### config.mk
export PLATFORM = ihp-sg13g2
export DESIGN_NAME = mc_ctrl
export DESIGN_NICKNAME = d
export VERILOG_FILES = /design/src/rtl/mc_ctrl_pkg.sv /design/src/rtl/mc_ctrl_r_decode.sv /design/src/rtl/mc_ctrl.sv
export SDC_FILE = /design/constraint.sdc
export NUM_CORES = 1
export LEC_CHECK = 0
export ABC_AREA = 1
export BUFFER_PORTS_ARGS = -buffer_cell sg13g2_buf_2
export CORE_ASPECT_RATIO = 1.5
export CORE_MARGIN = 35
export CORE_UTILIZATION = 47
export DETAILED_ROUTE_END_ITERATION = 8
export GPL_TIMING_DRIVEN = 0
export PLACE_DENSITY = 0.75
export SETUP_SLACK_MARGIN = 0.5
export SYNTH_ARGS = -nofsm -noshare
export SYNTH_HDL_FRONTEND = slang
export SYNTH_SLANG_ARGS = --single-unit
### constraint.sdc
create_clock -name Clk -period 1.3 [get_ports Clk]
set_input_delay 0.13 -clock Clk [delete_from_list [all_inputs] [get_ports Clk]]
set_output_delay 0.13 -clock Clk [all_outputs]
set_load 0.02 [all_outputs]
### src/rtl/mc_ctrl_pkg.sv
// Shared encodings for the multi-cycle controller: FSM states, R-type func codes
// and ALU operation codes.
package mc_ctrl_pkg;

  typedef enum logic [2:0] {
    ST_FETCH  = 3'd0,
    ST_DECODE = 3'd1,
    ST_EXEC   = 3'd2,
    ST_WB     = 3'd3,
    ST_HALT   = 3'd4
  } state_t;

  localparam logic [5:0] OP_RTYPE = 6'b000000;

  localparam logic [5:0] FN_ADD  = 6'b100000;
  localparam logic [5:0] FN_SUB  = 6'b100010;
  localparam logic [5:0] FN_AND  = 6'b100100;
  localparam logic [5:0] FN_OR   = 6'b100101;
  localparam logic [5:0] FN_XOR  = 6'b100110;
  localparam logic [5:0] FN_NOR  = 6'b100111;
  localparam logic [5:0] FN_SLTU = 6'b101011;
  localparam logic [5:0] FN_SLLV = 6'b000100;

  localparam logic [2:0] ALU_AND  = 3'b000;
  localparam logic [2:0] ALU_OR   = 3'b001;
  localparam logic [2:0] ALU_XOR  = 3'b010;
  localparam logic [2:0] ALU_NOR  = 3'b011;
  localparam logic [2:0] ALU_ADD  = 3'b100;
  localparam logic [2:0] ALU_SUB  = 3'b101;
  localparam logic [2:0] ALU_SLTU = 3'b110;
  localparam logic [2:0] ALU_SLLV = 3'b111;

endpackage

### src/rtl/mc_ctrl_r_decode.sv
// Combinational R-type decoder: maps op/func to an ALU operation code and flags
// unsupported encodings. Illegal words decode to ALU_AND (000).
module r_decode
  import mc_ctrl_pkg::*;
(
  input  logic [5:0] op,
  input  logic [5:0] func,
  output logic [2:0] alu_op,
  output logic       legal
);

  always_comb begin
    alu_op = ALU_AND;
    legal  = 1'b0;
    if (op == OP_RTYPE) begin
      legal = 1'b1;
      case (func)
        FN_ADD:  alu_op = ALU_ADD;
        FN_SUB:  alu_op = ALU_SUB;
        FN_AND:  alu_op = ALU_AND;
        FN_OR:   alu_op = ALU_OR;
        FN_XOR:  alu_op = ALU_XOR;
        FN_NOR:  alu_op = ALU_NOR;
        FN_SLTU: alu_op = ALU_SLTU;
        FN_SLLV: alu_op = ALU_SLLV;
        default: legal  = 1'b0;
      endcase
    end
  end

endmodule

### src/rtl/mc_ctrl.sv
// Multi-cycle controller: FETCH/DECODE/EXEC/WB sequencing of R-type instructions
// with halt handling, sticky illegal flag and a retired-instruction counter.
module mc_ctrl
  import mc_ctrl_pkg::*;
#(
  parameter int CNT_W = 16
) (
  input  logic             Clk,
  input  logic             Rst,
  output logic             if_req,
  input  logic             if_ack,
  input  logic [31:0]      instr,
  output logic [4:0]       rs,
  output logic [4:0]       rt,
  output logic [4:0]       rd,
  output logic             ab_load,
  output logic [2:0]       alu_op,
  output logic             res_load,
  output logic             reg_we,
  output logic             pc_inc,
  input  logic             zf_in,
  input  logic             of_in,
  output logic             zf,
  output logic             of,
  output logic             illegal,
  input  logic             halt_req,
  output logic             halted,
  output logic             busy,
  output logic [CNT_W-1:0] retired
);

  state_t      state, state_nx;
  logic [31:0] ir;
  logic        started;
  logic [2:0]  dec_alu_op;
  logic        dec_legal;

  r_decode u_r_decode (
    .op     (ir[31:26]),
    .func   (ir[5:0]),
    .alu_op (dec_alu_op),
    .legal  (dec_legal)
  );

  // started keeps if_req low while Rst is held, so the first fetch follows its release
  always_ff @(posedge Clk) begin
    if (!Rst) begin
      state   <= ST_FETCH;
      started <= 1'b0;
      ir      <= '0;
      zf      <= 1'b0;
      of      <= 1'b0;
      illegal <= 1'b0;
      retired <= '0;
    end else begin
      state   <= state_nx;
      started <= 1'b1;
      if (if_req && if_ack) ir <= instr;
      if (res_load) begin
        zf <= zf_in;
        of <= of_in;
      end
      if (pc_inc) begin
        retired <= retired + CNT_W'(1);
        if (!dec_legal) illegal <= 1'b1;
      end
    end
  end

  always_comb begin
    state_nx = state;
    if_req   = 1'b0;
    ab_load  = 1'b0;
    res_load = 1'b0;
    reg_we   = 1'b0;
    pc_inc   = 1'b0;
    alu_op   = ALU_AND;
    case (state)
      ST_FETCH: begin
        if_req = started;
        if (started && if_ack) state_nx = ST_DECODE;
      end
      ST_DECODE: begin
        ab_load  = 1'b1;
        alu_op   = dec_alu_op;
        state_nx = ST_EXEC;
      end
      ST_EXEC: begin
        res_load = 1'b1;
        alu_op   = dec_alu_op;
        state_nx = ST_WB;
      end
      ST_WB: begin
        pc_inc   = 1'b1;
        reg_we   = dec_legal && (ir[15:11] != 5'd0);
        alu_op   = dec_alu_op;
        state_nx = halt_req ? ST_HALT : ST_FETCH;
      end
      ST_HALT: begin
        if (!halt_req) state_nx = ST_FETCH;
      end
      default: state_nx = ST_FETCH;
    endcase
  end

  assign rs     = ir[25:21];
  assign rt     = ir[20:16];
  assign rd     = ir[15:11];
  assign halted = (state == ST_HALT);
  assign busy   = (state != ST_HALT);

endmodule

==> key figures, run 1 <==
Flow run
  – Max capacitance violation total: 0

Clocking
  – H-tree levels: 3
  – CTS tree: done
  – CTS Buf Count: 9
  – Clk sinks: 50
  – CTS Buffer Depth: 2
  – Worst skew pair latency: 0.23 ns
  – Clock Pin Slew Worst Setup and Hold Paths: 0.05 ns
  – Root Buffer: buf_4

Critical path
  – Crit end category: flop
  – Required time of the critical path: 1.41 ns
  – Worst Setup SP: state[2]
  – CP Capture Point: retired[14]
  – R2R Setup Slk: -0.08 ns
  – Worst R2R Path Depth: 10
  – CP Data Arrival Time: about 1.5 ns
  – Crit Path Class: flop to flop
  – Worst setup SP type: flop
  – Critical-path maximum fanout: 5
  – Critical R2R Capture: retired[14]
  – R2r startpoint: state[2]

Final layout
  – Multi-input gate area: 0.00165 sq mm
  – FF/Latch Area: 0.00247 sq mm
  – Layout cell share with drive strength beyond 1: 0.424
  – Finished Layout Cells: 490
  – Most common cell after layout, fill and taps aside: buf_2
  – Area growth, synth to finish: 64.9%
  – # fillers: between 300 and 400
  – Nets: 523
  – Final Cell Area: 0.00708 sq mm
  – Most frequent cells in the layout: buf_2 (79), buf_1 (63), tiehi (50)
  – # diodes: 0

GRT
  – Total global-route track usage: 0.0555
  – Largest net degree at the start of global routing: 9
  – Total gr overflow: 0
  – Vias in the first global route: 2275
  – Initial antenna violation count: 0
  – First-pass GRT wire length: 16500 um

Timing
  – Max-fanout violation count: 0
  – WHS: between 0.08 and 0.09 ns
  – RSZ-0062 raised after global routing: yes
  – Slew Viols, Final: 0
  – Final min period: approximately 1.4 ns
  – Worst Tran Pin Value: 0.261 ns
  – Setup violators final: 6
  – Worst Slack Setup Final: -0.0814 ns
  – Normalized max-slew margin: 0.896
  – Setup Skew: 0.00516 ns
  – Hold Vio Cnt, Final: 0
  – Max Clk Rate: 0.724 GHz
  – Crit share post-route: 1.06

Hold path
  – Hold path cells: 3
  – Hold crit path type: primary input to flop

Floorplanning
  – Placement Rows: 30
  – Die Wd: 148 um
  – Die Y: 187 um
  – Core ar.: 0.00882 sq mm
  – Die area: 0.0277 sq mm
  – Initial Utilization: 0.487
  – Taps Inserted: 0
  – I/O Pins: 82

Power and ir drop
  – LEAKAGE: 177 nW
  – Max VDD drop: 12.2 mV
  – Tot Pwr: 3.52 mW
  – PwrDens: 497 mW/mm^2

Route
  – Antenna Nets Post-Route: 0
  – Vias post-DR: between 2k and 2.5k
  – Total wire length: 12100 um
  – Drt via density: 5.08
  – DRC: 0
  – Drt pass-1 iters: 4
  – Wirelength per Cell: 24.6 um
  – First-iteration detailed-routing DRC count: between 100 and 150

Synth
  – Cell count after synthesis: 281
  – Synth warnings: 1
  – Avg Cell Area, Syn: 15.3 sq um
  – Synth cell types: 22
  – Mapped Area: 0.00429 sq mm
  – Main synth FF type: dfrbpq_1
  – FF+latch count, synth: 50
  – Seq/Total Area, Yosys: 0.571

Placed design
  – Post-DP Area: 0.00557 sq mm
  – Detailed placement HPWL: 8560 um
  – Dpl ws: -0.304 ns
  – Placer Congestion: 0.515
  – Port Buffer Count: 76
  – Placed cells: ~420

Run status
  – Failing checks: setup timing
  – Outcome: complete, but fails checks
[worst min path at each step]
stage | from | endpoint | slack (ns)
final | halt_req | state[2] | 0.09
after global routing | halt_req | state[2] | 0.07
after CTS | halt_req | state[2] | 0.07
after detailed placement | Rst | started | 0.23
after global placement | Rst | started | 0.23
after floorplan | Rst | started | 0.16
[state kept, by name, summed over array words and instances (netlist names)]
register and flops:
illegal 1, state 3, of 1, retired 16, started 1, zf 1
ir 27
[logic make-up after synthesis]
logic type | Yosys count | synth area share
AOI/OAI and AO/OA | 65 | 0.137
buffers and inverters | 76 | 0.109
other | 1 | 0.00169
and+or+nand+nor | 89 | 0.182
DFF | 50 | 0.571
[metal layers]
layer	routed length (um)	vias up	GRT usage
Metal1	-	1294	-
Metal2	7140	1123	0.162
Metal3	4460	71	0.0707
Metal4	456	0	0
Metal5	0	-	0
[final cells by class]
type | count | share of cell area
Clock inverter | 6 | 0.00461
Timing Repair Buffer | 144 | 0.245
Tie cell | 50 | 0.0513
Inverter | 50 | 0.0464
Sequential cell | 50 | 0.349
Clock buffer | 10 | 0.0195
Buffer | 26 | 0.0508
Multi-Input combinational cell | 154 | 0.233
[cell usage after synthesis (2+ instances only)]
cell	count	area (sq um)
nor3_1	20	181
o21ai_1	30	272
nor2_1	27	196
nand2_2	2	21.8
buf_1	26	189
a21oi_1	35	318
nand2_1	16	116
nand4_1	4	43.5
nor2b_1	3	27.2
nor3_2	3	49.0
nor2_2	2	21.8
and2_1	2	18.1
inv_1	49	267
nand3_1	5	45.4
dfrbpq_1	50	2450
[stage by stage]
| stage | util | TNS, ns |
|---|---|---|
| finish | 0.803 | -0.243 |
| global route | 0.803 | -1.09 |
| global placement | 0.623 | -0.977 |
| detailed placement | 0.632 | -2.78 |
| CTS | 0.748 | -0.418 |
| floorplan | - | -0.283 |
[power breakdown]
group / switching [mW] / internal, mW / total [mW]
clock: 0.344 / 0.278 / 0.622
combinational: 0.311 / 0.345 / 0.656
sequential: 0.0375 / 2.20 / 2.24
total: 0.693 / 2.83 / 3.52
[timing repair]
item                                   CTS  global route
resized for setup                       86            47
pin swaps                               22            29
hold buffers                             1             0
setup endpoints to repair               55            60
endpoints found under the hold margin    1             0
setup buffers                           30            26
[critical path, cell delays in order, from the launching register on]
cell and delay [ns]:
dfrbpq_2 0.20, inv_4 0.03, nand2_2 0.05, nor2_2 0.08
nand4_1 0.18, nor3_2 0.13, nand4_1 0.17, nor3_2 0.18
and2_1 0.15, nor2_1 0.05, nor2_2 0.04
No activity file was read; power rests on OpenSTA's default activity.
==> inputs of run 2 (changes only) <==
--- a/config.mk
+++ b/config.mk
@@ -7,7 +7,7 @@
 export LEC_CHECK = 0
 export ABC_AREA = 1
 export BUFFER_PORTS_ARGS = -buffer_cell sg13g2_buf_2
-export CORE_ASPECT_RATIO = 1.5
+export CORE_ASPECT_RATIO = 1.2
 export CORE_MARGIN = 35
 export CORE_UTILIZATION = 47
 export DETAILED_ROUTE_END_ITERATION = 8
==> run 2 against run 1 <==
Effect of this change: the run still ends with setup timing unresolved; critical path depth is 1 higher; non-clock buffer count is 8 higher; register-to-register slack worse by 0.03 ns; power is 1.1% higher; highest routed layer is now Metal5; clock skew is 0.0016 ns higher; flip-flop and latch count stayed put; final cell count is 1.4% higher; sequential share of layout area is 0.54 points lower; clock-buffer cell count is 1 lower; worst setup slack worse by 0.043 ns; largest power group unchanged.
==> key figures, run 2 (synthesis results as in run 1) <==
Timing
  – RSZ-0062 raised after global routing: yes
  – Crit share post-route: 1.10 (+0.0328)
  – Setup violators final: 11 (+5)
  – Max-fanout violation count: 0 (unchanged)
  – Normalized max-slew margin: 0.917 (+0.0210)
  – Slew Viols, Final: 0 (unchanged)
  – Final min period: 1.42 ns (+0.0426 ns)
  – Setup TNS Final: -0.806 ns (-0.563 ns)
  – Worst Tran Pin Value: 0.208 ns (-0.0527 ns)
  – Worst Slack Setup Final: -0.124 ns (-0.0426 ns)
  – Setup Skew: 0.00674 ns (+0.00158 ns)
  – Hold Vio Cnt, Final: 0 (unchanged)
  – WHS: 0.0918 ns (+0.00384 ns)
  – Max Clk Rate: 0.702 GHz (-3.0%)

Route
  – Drt pass-1 iters: 4 (unchanged)
  – Antenna Nets Post-Route: 0 (unchanged)
  – Wirelength per Cell: 26.4 um (+7.4%)
  – WL Metal4: 738 um (+62%)
  – First-iteration detailed-routing DRC count: 152 (+21%)
  – Total wire length: 13100 um (+8.9%)
  – DRC: 0 (unchanged)
  – Wire length on Metal3: 4680 um (+5.0%)
  – Vias post-DR: 2509 (+0.84%)
  – Drt via density: 5.05 (-0.58%)
  – Metal2 wire length: 7710 um (+8.0%)

GRT
  – First-pass GRT wire length: 16700 um (+1.7%)
  – Initial antenna violation count: 0 (unchanged)
  – Total gr overflow: 0 (unchanged)
  – Largest net degree at the start of global routing: 9 (unchanged)
  – Total global-route track usage: 0.0560 (+0.000483)
  – Vias in the first global route: 2332 (+2.5%)

Clocking
  – Clk sinks: 50 (unchanged)
  – Root Buffer: buf_4
  – H-tree levels: 3 (unchanged)
  – Clock Pin Slew Worst Setup and Hold Paths: 0.05 ns (about the same)
  – CTS Buf Count: 9 (unchanged)
  – Worst skew pair latency: 0.23 ns (about the same)
  – CTS tree: done
  – CTS Buffer Depth: 2 (unchanged)

Hold path
  – Hold crit path type: primary input to flop
  – Hold path cells: 3 (unchanged)
  – Hold_sp: halt_req
  – Worst Hold Path EP: state[2]

Final layout
  – # diodes: 0 (unchanged)
  – Area growth, synth to finish: 67.2%
  – Largest regs: ir (27), retired (16), state (3)
  – Finished Layout Cells: 497 (+1.4%)
  – Most frequent cells in the layout: buf_2 (80), buf_1 (65), tiehi (50)
  – Most common cell after layout, fill and taps aside: buf_2
  – Top reg by flops: ir
  – Nets: 531 (+1.5%)
  – Layout cell share with drive strength beyond 1: 0.435 (+0.0101)
  – Max reg flops: 27 (unchanged)

Placed design
  – Detailed placement HPWL: 8910 um (+4.0%)
  – Dpl ws: -0.335 ns (-0.0309 ns)
  – Placer Congestion: 0.527 (+2.4%)
  – Port Buffer Count: 76 (unchanged)
  – Placed cells: 417 (unchanged)

Floorplanning
  – Initial Utilization: 0.503 (+0.0159)
  – Core ar.: 0.00854 sq mm (-3.2%)
  – Die area: 0.0275 sq mm (-0.80%)
  – Die Wd: 157 um (+6.2%)
  – Taps Inserted: 0 (unchanged)
  – Placement Rows: 26 (-13%)
  – I/O Pins: 82 (unchanged)
  – Die Y: 175 um (-6.6%)

Critical path
  – CP Data Arrival Time: 1.29 ns (-0.20 ns)
  – Crit Path Class: flop to primary output
  – Critical-path maximum fanout: 4 (-1)
  – Worst setup SP type: flop
  – Required time of the critical path: 1.17 ns (-0.24 ns)
  – Critical R2R Capture: retired[15]
  – Worst path most repeated cell: buf_1
  – Buf+Inv Stages, Crit Path: 8 (+7)
  – R2r startpoint: state[2]
  – CP Cell Sequence: inv_4 -> nand2_2 -> nor2_2 -> buf_1 -> buf_1 -> buf_1 -> buf_2 -> buf_8 -> inv_8 -> nor3_2 -> buf_2
  – Worst R2R Path Depth: 11 (+1)
  – Max stage delay on crit path: 0.21 ns (about the same)
  – R2R Setup Slk: -0.11 ns (-0.03 ns)
  – Slowest CP cell: dfrbpq_2
  – Delay-heaviest family, CP: buffers and inverters
  – Crit end category: primary output

Power and ir drop
  – LEAKAGE: 156 nW (-12%)
  – Internal power: 2.84 mW (+0.37%)
  – Max VDD drop: 4.65 mV (-62%)
  – Clk pwr share: 0.173 (-0.004)
  – Comb pwr share: 0.197 (+0.010)
  – Net switching power: 719 uW (+3.8%)
  – PwrDens: 495 mW/mm^2 (-0.38%)
  – Switching share of power: 0.202 (+0.00543)
  – Sequential Power Share: 0.630 (-0.007)
  – Tot Pwr: 3.56 mW (+1.1%)

Flow run
  – Max capacitance violation total: 0 (unchanged)

Run status
  – Outcome: complete, but fails checks
  – Failing checks: setup timing
-- run 2: changes by cell type in the layout (fill, tap and decap cells not counted), sizes merged --
cell | before | now
buf | 179 | 186
-- run 2: how the worst max path moves through the flow --
stage / from / to / cells after the start
CTS: retired[0] / retired[15] / 10
global route: ir[4] / reg_we / 11
floorplan: state[2] / retired[14] / 10
detailed placement: state[2] / retired[14] / 10
finish: state[2] / reg_we / 11
global placement: state[2] / retired[14] / 10
-- run 2: final cells by class --
class	count	area, sq um
Sequential cell	50	2470
Timing Repair Buffer	152	1830
Multi-Input combinational cell	154	1670
Inverter	50	325
Tie cell	50	363
Clock inverter	6	32.7
Fill cell	299	1360
Clock buffer	9	131
Buffer	26	359
-- run 2: power groups by stage --
stage               Combinational (mW)  Sequential, mW  Clock, mW
floorplan                        0.254            2.26          0
global placement                 0.395            2.26          0
detailed placement               0.416            2.26          0
CTS                              0.496            2.24      0.621
global route                     0.748            2.24      0.682
finish                           0.701            2.24      0.614
-- run 2: stage by stage --
step / utilization / cell area (sq um)
final: 0.841 / 7180
after global routing: 0.841 / 7180
after CTS: 0.733 / 6260
after detailed placement: 0.652 / 5570
after global placement: 0.643 / 5490
after floorplan: - / 4800
-- run 2: per-layer routing --
layer	global-route usage	share of wire	vias up
Metal1	-	-	1313
Metal2	0.153	0.59	1113
Metal3	0.0776	0.36	81
Metal4	0	0.056	2
Metal5	0	0.000076	-
-- run 2: worst reg2reg max path, stage delays in order, from the launching register on --
cell and delay [ns]:
dfrbpq_2 0.21, inv_4 0.03, nand2_2 0.06, nor2_2 0.10
nand4_1 0.15, nor3_2 0.12, nand4_1 0.18, nor3_2 0.16
buf_1 0.11, nand3_1 0.07, nand2_1 0.06, nor2b_2 0.04
-- run 2: what timing repair did --
action                                  in CTS  in global routing
hold buffers                                 1                  0
setup buffers                               28                 36
pin swaps                                   20                 33
endpoints found under the setup margin      55                 61
gates resized for setup                     53                 86
hold endpoints to repair                     1                  0
==> inputs of run 3 (changes only) <==
--- a/config.mk
+++ b/config.mk
@@ -9,10 +9,10 @@
 export BUFFER_PORTS_ARGS = -buffer_cell sg13g2_buf_2
 export CORE_ASPECT_RATIO = 1.2
 export CORE_MARGIN = 35
-export CORE_UTILIZATION = 47
+export CORE_UTILIZATION = 40
 export DETAILED_ROUTE_END_ITERATION = 8
 export GPL_TIMING_DRIVEN = 0
-export PLACE_DENSITY = 0.75
+export PLACE_DENSITY = 0.65
 export SETUP_SLACK_MARGIN = 0.5
 export SYNTH_ARGS = -nofsm -noshare
 export SYNTH_HDL_FRONTEND = slang
==> run 3 against run 2 <==
Effect of this change: the run still ends with setup timing unresolved; non-clock buffer count is 9 lower; clock power rose by 2%; first-iteration DRC count shrank 18%; core utilization down 14 points; largest power group unchanged.
==> key figures, run 3 (synthesis results as in run 1) <==
Clocking
  – CTS tree: done
  – Clock Pin Slew Worst Setup and Hold Paths: 0.05 ns (about the same)
  – Root Buffer: buf_4
  – CTS Buf Count: 9 (unchanged)
  – CTS Buffer Depth: 2 (unchanged)
  – H-tree levels: 3 (unchanged)
  – Worst skew pair latency: 0.23 ns (about the same)
  – Clk sinks: 50 (unchanged)

Timing
  – Normalized max-slew margin: 0.895 (-0.0215)
  – Max Clk Rate: 0.719 GHz (+2.4%)
  – Max-fanout violation count: 0 (unchanged)
  – Slew Viols, Final: 0 (unchanged)
  – Worst Tran Pin Value: 0.262 ns (+0.0539 ns)
  – RSZ-0062 raised after global routing: yes
  – Setup Skew: 0.00605 ns (-0.000688 ns)
  – Crit share post-route: 1.07 (-0.0258)
  – Hold Vio Cnt, Final: 0 (unchanged)
  – Setup violators final: 8 (-3)
  – Setup TNS Final: -0.426 ns (+0.380 ns)
  – Worst Slack Setup Final: -0.0905 ns (+0.0335 ns)
  – Final min period: 1.39 ns (-0.0335 ns)

Hold path
  – Hold crit path type: primary input to flop
  – Hold path cells: 3 (unchanged)
  – Worst Hold Path EP: state[2]
  – Hold_sp: halt_req

Power and ir drop
  – Comb pwr share: 0.203 (+0.006)
  – Max VDD drop: 3.55 mV (-24%)
  – Sequential Power Share: 0.623 (-0.007)
  – LEAKAGE: 253 nW (+62%)
  – Switching share of power: 0.199 (-0.00330)
  – Tot Pwr: 3.59 mW (+1.1%)
  – Net switching power: 715 uW (-0.58%)
  – Internal power: 2.88 mW (+1.5%)
  – Clk pwr share: 0.174 (about the same)
  – PwrDens: 496 mW/mm^2 (+0.21%)

Route
  – Antenna Nets Post-Route: 0 (unchanged)
  – Drt pass-1 iters: 4 (unchanged)
  – Vias post-DR: 2379 (-5.2%)
  – Metal2 wire length: 7170 um (-7.0%)
  – WL Metal4: 383 um (-48%)
  – Total wire length: 12200 um (-7.2%)
  – DRC: 0 (unchanged)
  – First-iteration detailed-routing DRC count: 125 (-18%)
  – Wire length on Metal3: 4630 um (-1.1%)
  – Drt via density: 4.88 (-3.4%)
  – Wirelength per Cell: 25.0 um (-5.5%)

GRT
  – Largest net degree at the start of global routing: 9 (unchanged)
  – Total global-route track usage: 0.0522 (-0.00373)
  – Initial antenna violation count: 0 (unchanged)
  – Total gr overflow: 0 (unchanged)
  – Vias in the first global route: 2398 (+2.8%)
  – First-pass GRT wire length: 17000 um (+1.4%)

Final layout
  – Finished Layout Cells: 488 (-1.8%)
  – # diodes: 0 (unchanged)
  – Top reg by flops: ir
  – Nets: 522 (-1.7%)
  – Largest regs: ir (27), retired (16), state (3)
  – Most frequent cells in the layout: buf_2 (80), buf_1 (53), tiehi (50)
  – Core Util, Final: 0.702 (-0.139)
  – Layout cell share with drive strength beyond 1: 0.449 (+0.0142)
  – FF/Latch Area: 0.00247 sq mm (+0.22%)
  – Area growth, synth to finish: 68.7%
  – Multi-input gate area: 0.00165 sq mm (-1.2%)
  – Max reg flops: 27 (unchanged)
  – Most common cell after layout, fill and taps aside: buf_2
  – # fillers: 499 (+67%)

Floorplanning
  – Die Wd: 165 um (+4.7%)
  – Die area: 0.0302 sq mm (+9.9%)
  – Die Y: 183 um (+5.0%)
  – I/O Pins: 82 (unchanged)
  – Initial Utilization: 0.416 (-0.0865)
  – Core ar.: 0.0103 sq mm (+21%)
  – Placement Rows: 29 (+12%)
  – Taps Inserted: 0 (unchanged)

Run status
  – Outcome: complete, but fails checks
  – Failing checks: setup timing

Flow run
  – Max capacitance violation total: 0 (unchanged)

Critical path
  – CP Cell Sequence: inv_4 -> nand2_2 -> nor2_2 -> nand4_1 -> nor3_2 -> nand4_1 -> buf_2 -> nor3_2 -> and2_1 -> nor2_2 -> nor2_2
  – Critical-path maximum fanout: 5 (+1)
  – Required time of the critical path: 1.42 ns (+0.25 ns)
  – CP Data Arrival Time: 1.51 ns (+0.22 ns)
  – Worst path most repeated cell: nor2_2
  – Crit Path Class: flop to flop
  – R2r startpoint: state[2]
  – R2R Setup Slk: -0.09 ns (+0.02 ns)
  – Critical R2R Capture: retired[14]
  – Max stage delay on crit path: 0.21 ns (about the same)
  – Crit end category: flop
  – Worst R2R Path Depth: 11 (unchanged)
  – Worst setup SP type: flop
  – Slowest CP cell: dfrbpq_2

Placed design
  – Detailed placement HPWL: 8760 um (-1.7%)
  – Placer Congestion: 0.524 (-0.63%)
  – Placed cells: 417 (unchanged)
  – Dpl ws: -0.279 ns (+0.0560 ns)
  – Port Buffer Count: 76 (unchanged)
[run 3: stage by stage]
stage          instance area [sq um]  hold slack (ns)
4_1_cts                         6650           0.0653
2_1_floorplan                   4800            0.162
6_report                        7240           0.0814
3_3_place_gp                    5490            0.237
3_5_place_dp                    5570            0.238
5_1_grt                         7240           0.0535
[run 3: power groups by stage]
stage / logic [mW] / registers (mW) / clock network [mW]
finish: 0.729 / 2.24 / 0.625
global placement: 0.398 / 2.26 / 0
CTS: 0.605 / 2.23 / 0.642
floorplan: 0.254 / 2.26 / 0
detailed placement: 0.417 / 2.26 / 0
global route: 0.787 / 2.24 / 0.708
[run 3: critical path: cells and delay by family (launching register included)]
family / cells / cell delay (ns)
flops: 1 / 0.21
buf+inv: 2 / 0.15
simple gates: 9 / 0.91
[run 3: worst max-delay path by stage]
stage / from / endpoint / slack [ns] / cells after the start
after floorplan: state[2] / retired[14] / -0.11 / 10
after global placement: state[2] / retired[14] / -0.28 / 10
after detailed placement: state[2] / retired[15] / -0.28 / 10
after CTS: retired[0] / retired[14] / -0.14 / 9
after global routing: ir[5] / reg_we / -0.19 / 9
final: state[2] / retired[14] / -0.09 / 11
[run 3: timing repair]
item / in CTS / in global routing
cloned: 0 / 0
hold buffers: 1 / 0
pin swaps: 20 / 29
setup buffers: 25 / 30
gates resized for setup: 92 / 57
setup endpoints to repair: 55 / 62
hold endpoints to repair: 1 / 0
[run 3: per-layer routing]
layer	share of wire	GRT usage	vias up
Metal4	0.031	0.00279	0
Metal1	-	-	1289
Metal3	0.38	0.0761	46
Metal2	0.59	0.136	1044
Metal5	0	0	-
[run 3: layout make-up]
class                   instances  share of cell area
flip-flops and latches         50               0.342
repair buffers                143               0.259
multi-input cells             154               0.228
plain buffers                  26              0.0549
tie cells                      50              0.0501
inverters                      50              0.0443
clock buffers                   9              0.0180
clock inverters                 6             0.00451
